==> src/rtl/spi_receiver.sv <==
// SPI slave receiver: synchronizes the serial pins into the i_clk domain,
// assembles bytes on serial-clock rising edges, and presents them through a
// valid/ready holding register with overrun and abort reporting.
module spi_receiver #(
  parameter int SYNC_STAGES = 2,
  parameter bit MSB_FIRST   = 1
) (
  input  logic       i_clk,
  input  logic       i_rst,
  input  logic       i_s_clk,
  input  logic       i_mosi,
  input  logic       i_ss,
  input  logic       i_ready,
  output logic [7:0] o_data,
  output logic       o_valid,
  output logic       o_overrun,
  output logic       o_abort,
  output logic       o_busy
);

  typedef enum logic {IDLE, SHIFT} state_t;

  logic [SYNC_STAGES-1:0] sclk_sync, mosi_sync, ss_sync;
  logic                   sclk_d;
  logic                   sclk_s, mosi_s, ss_s;
  logic                   take;

  state_t     state, state_nxt;
  logic [2:0] cnt, cnt_nxt;
  logic [7:0] sh, sh_nxt, sh_cap;
  logic       done, abort_nxt;

  // Synchronizer chains; s_clk and ss reset to their idle-high level so no
  // phantom edge or select is seen when reset releases.
  always_ff @(posedge i_clk) begin
    if (i_rst) begin
      sclk_sync <= '1;
      ss_sync   <= '1;
      mosi_sync <= '0;
      sclk_d    <= 1'b1;
    end else begin
      sclk_sync <= {sclk_sync[SYNC_STAGES-2:0], i_s_clk};
      ss_sync   <= {ss_sync[SYNC_STAGES-2:0], i_ss};
      mosi_sync <= {mosi_sync[SYNC_STAGES-2:0], i_mosi};
      sclk_d    <= sclk_sync[SYNC_STAGES-1];
    end
  end

  assign sclk_s = sclk_sync[SYNC_STAGES-1];
  assign mosi_s = mosi_sync[SYNC_STAGES-1];
  assign ss_s   = ss_sync[SYNC_STAGES-1];

  // Only rising serial edges with slave select low carry data.
  assign take   = sclk_s & ~sclk_d & ~ss_s;
  assign sh_cap = MSB_FIRST ? {sh[6:0], mosi_s} : {mosi_s, sh[7:1]};

  // Bit-assembly state, counter and shift register.
  always_ff @(posedge i_clk) begin
    if (i_rst) begin
      state <= IDLE;
      cnt   <= '0;
      sh    <= '0;
    end else begin
      state <= state_nxt;
      cnt   <= cnt_nxt;
      sh    <= sh_nxt;
    end
  end

  // Next-state: ss deassertion beats a coincident edge; the 8th bit wraps
  // the counter to 0 and returns to IDLE so the next byte can follow at once.
  always_comb begin
    state_nxt = state;
    cnt_nxt   = cnt;
    sh_nxt    = sh;
    done      = 1'b0;
    abort_nxt = 1'b0;
    case (state)
      IDLE: begin
        if (take) begin
          sh_nxt    = sh_cap;
          cnt_nxt   = 3'd1;
          state_nxt = SHIFT;
        end
      end
      SHIFT: begin
        if (ss_s) begin
          abort_nxt = 1'b1;
          cnt_nxt   = '0;
          sh_nxt    = '0;
          state_nxt = IDLE;
        end else if (take) begin
          sh_nxt  = sh_cap;
          cnt_nxt = cnt + 3'd1;
          if (cnt == 3'd7) begin
            done      = 1'b1;
            state_nxt = IDLE;
          end
        end
      end
      default: state_nxt = IDLE;
    endcase
  end

  // Output holding register: a completed byte loads if the slot is empty or
  // being consumed this cycle, otherwise it is dropped and flagged.
  always_ff @(posedge i_clk) begin
    if (i_rst) begin
      o_data    <= '0;
      o_valid   <= 1'b0;
      o_overrun <= 1'b0;
      o_abort   <= 1'b0;
    end else begin
      o_overrun <= 1'b0;
      o_abort   <= abort_nxt;
      if (done) begin
        if (!o_valid || i_ready) begin
          o_data  <= sh_cap;
          o_valid <= 1'b1;
        end else begin
          o_overrun <= 1'b1;
        end
      end else if (o_valid && i_ready) begin
        o_valid <= 1'b0;
      end
    end
  end

  assign o_busy = (state == SHIFT);

endmodule

==> config.mk <==
export PLATFORM = asap7
export DESIGN_NAME = spi_receiver
export DESIGN_NICKNAME = d
export VERILOG_FILES = /design/src/rtl/spi_receiver.sv
export SDC_FILE = /design/constraint.sdc
export NUM_CORES = 1
export LEC_CHECK = 0
export BUFFER_PORTS_ARGS = -buffer_cell BUFx2_ASAP7_75t_R
export CAP_MARGIN = 10
export CORE_MARGIN = 2.5
export CORE_UTILIZATION = 49
export CORNER = BC
export CTS_BUF_LIST = BUFx8_ASAP7_75t_R BUFx16f_ASAP7_75t_R
export CTS_CLUSTER_SIZE = 8
export DETAILED_ROUTE_END_ITERATION = 16
export PLACE_DENSITY = 0.71
export SYNTH_ARGS = -nofsm -noshare
export SYNTH_HDL_FRONTEND = slang
export SYNTH_SLANG_ARGS = --single-unit
export TNS_END_PERCENT = 5
==> constraint.sdc <==
# times in ps, capacitances in fF
create_clock -name i_clk -period 245 [get_ports i_clk]
set_input_delay 49 -clock i_clk [delete_from_list [all_inputs] [get_ports i_clk]]
set_output_delay 49 -clock i_clk [all_outputs]
set_load 2 [all_outputs]
==> summary.txt, run 1 <==
Post-cts sizing count -> 0
# IOs -> 18
Post-Syn Instances -> 126
Rows -> 20
Detailed placer's ending HPWL -> 211.2 µm
Total gr overflow -> 0
Die Ht -> 10.82 µm
Simple-gate share of the synthesized area -> 18.51%
Wire length on M2 -> 110 µm
Routed length on M3 -> 122 µm
Fin Hold WS -> 26.28 ps
Worst path arrival time -> 210 ps
Max_slew headroom -> 75.55%
Root buffer cell -> BUFx8
Area Growth Syn to Fin -> 18.33%
Die Area -> 117.2 µm²
Min-delay worst type -> in -> reg
CP Depth -> 4
Setup Buffers After CTS -> 0
Power density over cell area -> 18600 nW/µm²
Pwr Total -> 0.3659 mW
Pin count of the biggest net entering global routing -> 15
Starting Density -> 53.27%
Via density -> 5.697
WP buf/inv -> 0
Synth cell types -> 19
Worst skew pair latency -> 35 ps
H-tree Lvls -> 2
Sum Neg Setup Slack -> 0 ps
Seq/Total Area, Yosys -> 50.88%
CTS buffer count -> 5
Clock Pin Slew Worst Setup and Hold Paths -> 9 ps
Final Hold Viols -> 0
Pins Over Slew Limit -> 0
Worst-margin pin slew -> 78.23 ps
Syn nets -> 132
Clock sink total -> 29
Setup crit start kind -> register
Routed wire length -> 272 µm
Cells along the critical path -> NAND2x1 > OR4x1 > NAND2x1 > OA211x2
Routed vias -> 1054
Port Buffers -> 17
Nets -> 151
Post-cts hold buffer count -> 0
Post-route core utilization -> 63.04%
Adder-Cell Fraction of Synth Area -> 0%
CP max stage delay -> 56 ps
Diode count -> 0
Routability Congestion -> 0.4631
1st-iter DRT viols -> 20
Status -> finished clean
Leakage power -> 12.40 nW
Final setup vio count -> 0
All-Layer GR Usage -> 3.012%
Share of layout cells above drive strength 1 -> 39.31%
Syn. warnings -> 1
Top cells by area, synth -> DFFHQNx1 (51%), OA21x2 (9.8%), OA211x2 (8.4%), INVx1 (6.8%), NAND2x1 (4.2%)
First drt pass iteration count -> 3
Final Skew -> 1.506 ps
Synth top area share -> 50.88%
Fmax -> 5.434 GHz
Max-cap violation count -> 0
Setup CP Type -> reg -> reg
Mapped cell area -> 16.62 µm²
Period Utilization, post-route -> 75.11%
Syn_area_per_cell -> 0.1319 µm²
Most Frequent Cell on Critical Path -> NAND2x1
M4 wire len -> 31 µm
Worst vdd ir -> 9.872 mV
Tmin final -> 184.0 ps
Post-synthesis xor/xnor area fraction -> 0%
Slowest cell on crit path -> OR4x1
RSZ-0062 raised after global routing -> no
Compound-cell area share of the yosys netlist -> 21.05%
TritonCTS clock tree -> built
Number of routed nets with antenna violations -> 0
Worst-case clock buffer depth -> 2
FF+latch count, synth -> 29
Die width -> 10.82 µm
Main combinational cell family by area after synthesis -> compound AO/OA/AOI/OAI gates
DR DRC count -> 0
Reg2reg path depth -> 4
Layout fillers -> 175
Hold Path Cell Cnt -> 2
Core area -> 31.20 µm²
Synth area leader -> DFFHQNx1
Vias in the first global route -> 978
Wire per inst -> 1.470 µm
WP data required -> 271 ps
Largest delay share family, worst path -> simple AND/OR/NAND/NOR gates
CP Max Fanout -> 13
Element type at the critical path end -> register
First-pass GRT wire length -> 437 µm
cells in the mapped netlist:
cell type / n
AOI211x1: 1
OA21x2: 16
INVx1: 26
OA211x2: 12
OAI21x1: 1
OR3x1: 7
AO21x1: 2
AND3x1: 1
OR2x2: 3
BUFx6f: 1
NAND2x1: 8
AND2x2: 2
DFFHQNx1: 29
BUFx3: 1
NOR2x1: 7
OR4x1: 4
BUFx2: 3
OR3x2: 1
OR5x1: 1
through the flow:
| step | std cells | setup WS, ps | instance area (µm²) |
|---|---|---|---|
| finish | 185 | 60.98 | 19.67 |
| global placement | 178 | 60.59 | 18.57 |
| floorplan | 126 | 76.14 | 16.62 |
| detailed placement | 178 | 57.27 | 18.57 |
| CTS | 185 | 61.26 | 19.67 |
| global route | 185 | 54.30 | 19.67 |
final timing paths:
| kind | endpoint | start | slack, ps |
|---|---|---|---|
| worst max register to register | o_data[0] | ss_sync[1] | 61 |
| worst max-delay path | o_data[0] | ss_sync[1] | 61 |
| worst min-delay path | mosi_sync[0] | i_mosi | 26 |
| worst min register to register | ss_sync[1] | ss_sync[0] | 31 |
cells in the final DEF, fill, tap and decap left out:
master,Yosys,final
OR5x1,1,1
BUFx8,0,6
NOR2x1,7,7
DFFHQNx1,29,29
OAI21x1,1,1
INVx1,26,27
BUFx2,3,17
AND2x2,2,2
NAND2x1,8,8
AOI211x1,1,1
OR3x2,1,1
OR3x1,7,7
OA211x2,12,12
OR4x1,4,4
AND3x1,1,1
OR2x2,3,3
AO21x1,2,2
OA21x2,16,16
sequential cells by signal (all words and copies together) (netlist names):
name / count
cnt: 3
mosi_sync: 2
o_abort: 1
o_busy: 1
o_data: 8
o_overrun: 1
o_valid: 1
sclk_d: 1
sclk_sync: 2
sh: 7
ss_sync: 2
power by group:
part,internal [mW],total [mW],switching (mW)
logic,0.00556,0.0111,0.00550
clock network,0.111,0.171,0.0600
registers,0.181,0.184,0.00224
area by class of cell:
type                       count  area [µm²]  share of cell area (%)
clock inverter                 1     0.04374                  0.2224
tap                           40       1.166                   5.930
clock buffer                   6       1.050                   5.337
timing repair buffer          17       1.239                   6.301
multi-input combinational     66       6.576                   33.43
sequential                    29       8.456                   42.99
inverter                      26       1.137                   5.782
per-layer routing:
metal  part of all wire, %  up-vias  GRT usage (%)
M6                       0        0              0
M4                      11       12          2.182
M1                       -      448              -
M2                      40      546          5.908
M3                      45       48          5.560
M7                       0        -              0
M5                     2.2        0          1.183
cell families after synthesis:
kind of cell / Yosys count
flip-flops: 29
AND/OR/NAND/NOR: 34
AO/OA/AOI/OAI: 32
buffers and inverters: 31
Note: power is estimated with default switching activity, not from simulation.
==> run 2, diff against run 1 <==
--- a/config.mk
+++ b/config.mk
@@ -5,6 +5,7 @@
 export SDC_FILE = /design/constraint.sdc
 export NUM_CORES = 1
 export LEC_CHECK = 0
+export ABC_AREA = 1
 export BUFFER_PORTS_ARGS = -buffer_cell BUFx2_ASAP7_75t_R
 export CAP_MARGIN = 10
 export CORE_MARGIN = 2.5
==> constraint.sdc (replaced) <==
# times in ps, capacitances in fF
create_clock -name i_clk -period 170 [get_ports i_clk]
set_input_delay 34 -clock i_clk [delete_from_list [all_inputs] [get_ports i_clk]]
set_output_delay 34 -clock i_clk [all_outputs]
set_load 2 [all_outputs]
==> run 2 against run 1 <==
Compared with the run above: via count hardly changed; setup slack got worse by 51 ps; non-clock buffer count is 6 higher; global-route usage is 0.061 points higher; sequential power is 43% higher; largest cell class is now multi-input combinational cells; flip-flop and latch count stayed put; first-iteration DRC count down 65%; final cell count increased by 9.2%; design area is 15% higher; total power up 53%.
==> summary.txt, run 2 <==
Status -> finished clean
Top cells by area, synth -> DFFHQNx1 (45%), OA21x2 (8.2%), NAND3x1 (7.7%), AOI21x1 (6.8%), OAI21x1 (6.2%)
Final Skew -> 1.292 ps (-0.2142 ps)
CTS buffer count -> 5 (unchanged)
Worst-case clock buffer depth -> 2 (unchanged)
Flop pwr share -> 47.2% (-3.0 points)
Detailed placer's ending HPWL -> 225.8 µm (+6.9%)
Post-cts sizing count -> 0 (unchanged)
Tmin final -> 159.6 ps
First-pass GRT wire length -> 479 µm (+9.6%)
TritonCTS clock tree -> built
WP buf/inv -> 3 (+3)
M4 wire len -> 21 µm (-32%)
Port Buffers -> 17 (unchanged)
Sw frac -> 18.76% (+0.25 points)
DP Area -> 21.36 µm² (+15%)
Vias in the first global route -> 1040 (+6.3%)
Sum Neg Setup Slack -> 0 ps (unchanged)
Synth area leader -> DFFHQNx1
Post-cts hold buffer count -> 0 (unchanged)
Wire per inst -> 1.337 µm (-9.1%)
Syn nets -> 138 (+4.5%)
CP max stage delay -> 39 ps (-17 ps)
Pin count of the biggest net entering global routing -> 12 (-3)
Asr flop ratio synth -> 0% (unchanged)
Total gr overflow -> 0 (unchanged)
M2 Use GR -> 6.294% (+0.39 points)
# IOs -> 18 (unchanged)
Leading registers by flop count -> o_data (8), sh (7), cnt (3)
CP Depth -> 3 (-1)
Comb pwr share -> 3.1% (about the same)
Fmax -> 6.265 GHz
Seq/Total Area, Yosys -> 45.07% (-5.8 points)
Worst-margin pin slew -> 53.59 ps (-24.64 ps)
Reg2reg path depth -> 5 (+1)
Hold Path Cell Cnt -> 2 (unchanged)
Worst path arrival time -> 126 ps (-85 ps)
Max-cap violation count -> 0 (unchanged)
Top-count cell post-synth -> DFFHQNx1
Routed vias -> 1053 (-0.095%)
Mapped cell area -> 18.76 µm² (+13%)
Largest delay share family, worst path -> buffers and inverters
Die Ht -> 11.19 µm (+3.4%)
Pins Over Slew Limit -> 0 (unchanged)
Setup CP Type -> reg -> out
Die width -> 11.19 µm (+3.4%)
All-Layer GR Usage -> 3.073% (+0.061 points)
Die Area -> 125.2 µm² (+6.8%)
Setup crit start kind -> register
Final setup vio count -> 0 (unchanged)
Clock Pin Slew Worst Setup and Hold Paths -> 10 ps (about the same)
Area Growth Syn to Fin -> 20.67%
Clock sink total -> 29 (unchanged)
Number of routed nets with antenna violations -> 0 (unchanged)
Setup WS post-layout -> 10.38 ps (-50.61 ps)
Power density over cell area -> 24750 nW/µm² (+33%)
Worst vdd ir -> 5.585 mV (-43%)
Routed wire length -> 270 µm (-0.74%)
Routability Congestion -> 0.4636 (+0.11%)
Share of layout cells above drive strength 1 -> 38.61% (-0.70 points)
Synth top area share -> 45.07% (-5.8 points)
Clock power frac -> 49.7% (+2.9 points)
FF+latch count, synth -> 29 (unchanged)
Syn. warnings -> 1 (unchanged)
CP Max Fanout -> 3 (-10)
Place WS -> 11.91 ps (-45.37 ps)
Cells along the critical path -> BUFx3 > INVx2 > BUFx2
Synth cell types -> 20 (+1)
Via density -> 5.213 (-8.5%)
P_sw -> 0.1051 mW (+55%)
Worst skew pair latency -> 35 ps (about the same)
Leading cell type in the layout, fill and taps excluded -> DFFHQNx1
Min-delay worst type -> in -> reg
Starting Density -> 51.77% (-1.5 points)
Setup Buffers After CTS -> 0 (unchanged)
Fin area -> 22.64 µm² (+15%)
Most instantiated cells after synthesis -> DFFHQNx1 (29), INVx1 (23), OA21x2 (15)
Wire length on M2 -> 114 µm (+3.6%)
Syn_area_per_cell -> 0.1422 µm² (+7.8%)
WP data required -> 136 ps (-135 ps)
Period Utilization, post-route -> 93.90%
P_int -> 0.4553 mW (+53%)
Core area -> 36.25 µm² (+16%)
Max_slew headroom -> 83.25% (+7.7 points)
Post-Syn Instances -> 132 (+4.8%)
Root buffer cell -> BUFx8
Layout fillers -> 191 (+9.1%)
Routed length on M3 -> 123 µm (+0.82%)
Slowest cell on crit path -> DFFHQNx1
Element type at the critical path end -> primary output
H-tree Lvls -> 2 (unchanged)
Max reg flops -> 8 (unchanged)
Rows -> 22 (+10%)
1st-iter DRT viols -> 7 (-65%)
RSZ-0062 raised after global routing -> no
Reg with most FFs -> o_data
Ys flop type -> DFFHQNx1
First drt pass iteration count -> 2 (-1)
GRT busiest layer -> M2
Final Hold Viols -> 0 (unchanged)
DR DRC count -> 0 (unchanged)
Fin Hold WS -> 10.86 ps (-15.42 ps)
Nets -> 163 (+7.9%)
GR M3 Demand/Resource -> 5.277% (-0.28 points)
Most frequent cells in the layout -> DFFHQNx1 (29), INVx1 (23), BUFx2 (17), OA21x2 (15), AOI21x1 (11)
Diode count -> 0 (unchanged)
M4 Track Usage GR -> 2.003% (-0.18 points)
Leakage power -> 14.60 nW (+18%)
-- run 2: cell count changes after synthesis, sizes merged, moves of 2 or more --
cell and change:
AOI21 +11, OR4 -4, AND2 +2, AO21 -2, OA211 -12, OAI21 +9
NAND3 +11, NOR3 +2, OR3 -8
-- run 2: logic make-up after synthesis --
group,after synthesis,share of synthesized area (%)
and+or+nand+nor,37,25.33
DFF,29,45.07
buffers and inverters,30,8.392
AOI/OAI and AO/OA,36,21.21
-- run 2: final timing paths --
kind	start	endpoint	slack, ps
setup / recovery	o_busy	o_busy	10
hold / removal	i_mosi	mosi_sync[0]	11
setup reg to reg	ss_sync[1]	cnt[2]	15
hold reg to reg	ss_sync[0]	ss_sync[1]	31
-- run 2: area by class of cell --
cell class / instances / area [µm²] / area share (%)
Inverter: 25 / 1.123 / 4.958
Tap cell: 44 / 1.283 / 5.666
Multi-Input combinational cell: 73 / 8.733 / 38.57
Sequential cell: 29 / 8.456 / 37.35
Clock inverter: 1 / 0.05832 / 0.2576
Clock buffer: 7 / 1.225 / 5.409
Timing Repair Buffer: 23 / 1.764 / 7.791
-- run 2: metrics by stage --
step                      power (mW)  util (%)  cells
after global placement        0.2888     58.93    194
after global routing          0.5753     62.47    202
after floorplan               0.2852         -    132
after detailed placement      0.2891     58.93    194
final                         0.5604     62.47    202
after CTS                     0.5654     62.47    202
-- run 2: power by group through the flow --
stage          Clock, mW  Sequential, mW  Combinational (mW)
2_1_floorplan          0           0.271              0.0138
3_3_place_gp           0           0.271              0.0173
3_5_place_dp           0           0.272              0.0176
4_1_cts            0.283           0.264              0.0176
5_1_grt            0.293           0.264              0.0185
6_report           0.279           0.264              0.0175
-- run 2: routing by layer --
metal  share of wire, %  up-vias
M1                    -      462
M2                   42      549
M3                   46       31
M4                  7.8       11
M5                  3.7        0
M6                    0        0
M7                    0        -
==> run 3, diff against run 2 <==
--- a/config.mk
+++ b/config.mk
@@ -6,8 +6,9 @@
 export NUM_CORES = 1
 export LEC_CHECK = 0
 export ABC_AREA = 1
-export BUFFER_PORTS_ARGS = -buffer_cell BUFx2_ASAP7_75t_R
+export BUFFER_PORTS_ARGS = -buffer_cell BUFx4_ASAP7_75t_R
 export CAP_MARGIN = 10
+export CORE_ASPECT_RATIO = 1.5
 export CORE_MARGIN = 2.5
 export CORE_UTILIZATION = 49
 export CORNER = BC
==> run 3 against run 2 <==
Compared with the run above: count of clock-buffer cells in the layout down 1; highest routed layer unchanged; register-to-register slack about the same; critical path type unchanged; critical endpoint unchanged; die area up 1.0%; design area up 2.3%; core utilization up 1.5 points; total power down 5.3%.
==> summary.txt, run 3 (same netlist as run 2, synthesis figures left out) <==
DR DRC count -> 0 (unchanged)
Pins Over Slew Limit -> 0 (unchanged)
Setup crit start kind -> register
Setup CP Type -> reg -> out
Final Skew -> 1.243 ps (-0.04925 ps)
Starting Density -> 51.81% (about the same)
Final setup vio count -> 0 (unchanged)
H-tree Lvls -> 2 (unchanged)
Status -> finished clean
Max-cap violation count -> 0 (unchanged)
# IOs -> 18 (unchanged)
Number of routed nets with antenna violations -> 0 (unchanged)
Leading registers by flop count -> o_data (8), sh (7), cnt (3)
CP Max Fanout -> 3 (unchanged)
Rows -> 27 (+23%)
Reg with most FFs -> o_data
Die width -> 10.05 µm (-10%)
Setup Buffers After CTS -> 0 (unchanged)
Vias in the first global route -> 1078 (+3.7%)
Routed wire length -> 265 µm (-1.9%)
Layout fillers -> 190 (-0.52%)
Routability Congestion -> 0.4760 (+2.7%)
Clock Pin Slew Worst Setup and Hold Paths -> 10 ps (about the same)
Wire length on M2 -> 92 µm (-19%)
Worst vdd ir -> 9.175 mV (+64%)
Fmax -> 6.157 GHz (-1.7%)
Power density over cell area -> 22920 nW/µm² (-7.4%)
R2R setup slack -> 15 ps (about the same)
Min-delay worst type -> in -> reg
Worst path arrival time -> 128 ps (+3 ps)
Period Utilization, post-route -> 95.53% (+1.6 points)
Max_slew headroom -> 83.18% (about the same)
Routed length on M3 -> 135 µm (+9.8%)
Port Buffers -> 17 (unchanged)
Sum Neg Setup Slack -> 0 ps (unchanged)
Worst-margin pin slew -> 53.84 ps (+0.2534 ps)
Multi-input logic area -> 8.733 µm² (unchanged)
Cells along the critical path -> BUFx3 > INVx2 > BUFx4
Clock sink total -> 29 (unchanged)
Detailed placer's ending HPWL -> 230.5 µm (+2.1%)
Worst-case clock buffer depth -> 2 (unchanged)
TritonCTS clock tree -> built
Post-cts sizing count -> 0 (unchanged)
Leading cell type in the layout, fill and taps excluded -> DFFHQNx1
First drt pass iteration count -> 2 (unchanged)
1st-iter DRT viols -> 13 (+6)
Slowest cell on crit path -> DFFHQNx1
Max Used Layer -> M5
Final Hold Viols -> 0 (unchanged)
Root buffer cell -> BUFx8
Share of layout cells above drive strength 1 -> 37.18% (-1.4 points)
Via density -> 5.000 (-4.1%)
First-pass GRT wire length -> 480 µm (+0.21%)
FF+latch area -> 8.456 µm² (unchanged)
WP data required -> 136 ps (about the same)
All-Layer GR Usage -> 2.925% (-0.15 points)
Nets -> 162 (-0.61%)
Leakage power -> 14.99 nW (+2.7%)
CTS buffer count -> 5 (unchanged)
M4 wire len -> 29 µm (+38%)
Total gr overflow -> 0 (unchanged)
Post-cts hold buffer count -> 0 (unchanged)
Pin count of the biggest net entering global routing -> 16 (+4)
Fin Hold WS -> 16.68 ps (+5.823 ps)
Die Area -> 126.4 µm² (+1.0%)
Die Ht -> 12.58 µm (+12%)
Worst skew pair latency -> 35 ps (about the same)
Routed vias -> 1050 (-0.28%)
Core area -> 36.22 µm² (about the same)
CP max stage delay -> 39 ps (about the same)
Max reg flops -> 8 (unchanged)
RSZ-0062 raised after global routing -> no
Diode count -> 0 (unchanged)
Tmin final -> 162.4 ps (+2.785 ps)
Wire per inst -> 1.262 µm (-5.6%)
Area Growth Syn to Fin -> 23.39%
Element type at the critical path end -> primary output
Most frequent cells in the layout -> DFFHQNx1 (29), INVx1 (24), BUFx4 (17), OA21x2 (15), AOI21x1 (11)
[run 3: worst paths after layout]
kind,start,end,cells past startpoint
setup / recovery,o_busy,o_busy,3
hold / removal,i_mosi,mosi_sync[0],2
setup reg to reg,ss_sync[1],cnt[1],6
hold reg to reg,sclk_sync[0],sclk_sync[1],1
[run 3: power by group]
part	switching (mW)	internal, mW	total, mW
combinational	0.0102	0.00811	0.0183
clock	0.0876	0.160	0.248
sequential	0.00300	0.262	0.265
total	0.101	0.430	0.531
[run 3: cell type report]
| type | instances | area share (%) |
|---|---|---|
| clock buffers | 6 | 4.534 |
| clock inverters | 1 | 0.1889 |
| inverters | 25 | 4.849 |
| multi-input cells | 73 | 37.72 |
| flip-flops and latches | 29 | 36.52 |
| well taps | 54 | 6.801 |
| repair buffers | 22 | 9.383 |
[run 3: routing by layer]
layer / global-route usage [%] / vias up
M1: - / 459
M2: 5.245 / 546
M3: 5.767 / 32
M4: 2.252 / 13
M5: 1.060 / 0
M6: 0 / 0
M7: 0 / -
[run 3: worst max-delay path, delay by kind of cell, from the launching register on]
family / cells / cell delay, ps
buffers and inverters: 3 / 54
flip-flops: 1 / 39
[run 3: metrics by stage]
step	instance area (µm²)	util, %	worst slack, ps	instances	total power [mW]
after floorplan	18.76	-	16.85	132	0.2852
after global placement	22.06	60.91	13.13	203	0.2898
after detailed placement	22.06	60.91	10.14	203	0.2900
after CTS	23.15	63.93	7.163	210	0.5346
after global routing	23.15	63.93	4.069	210	0.5440
final	23.15	63.93	7.591	210	0.5307
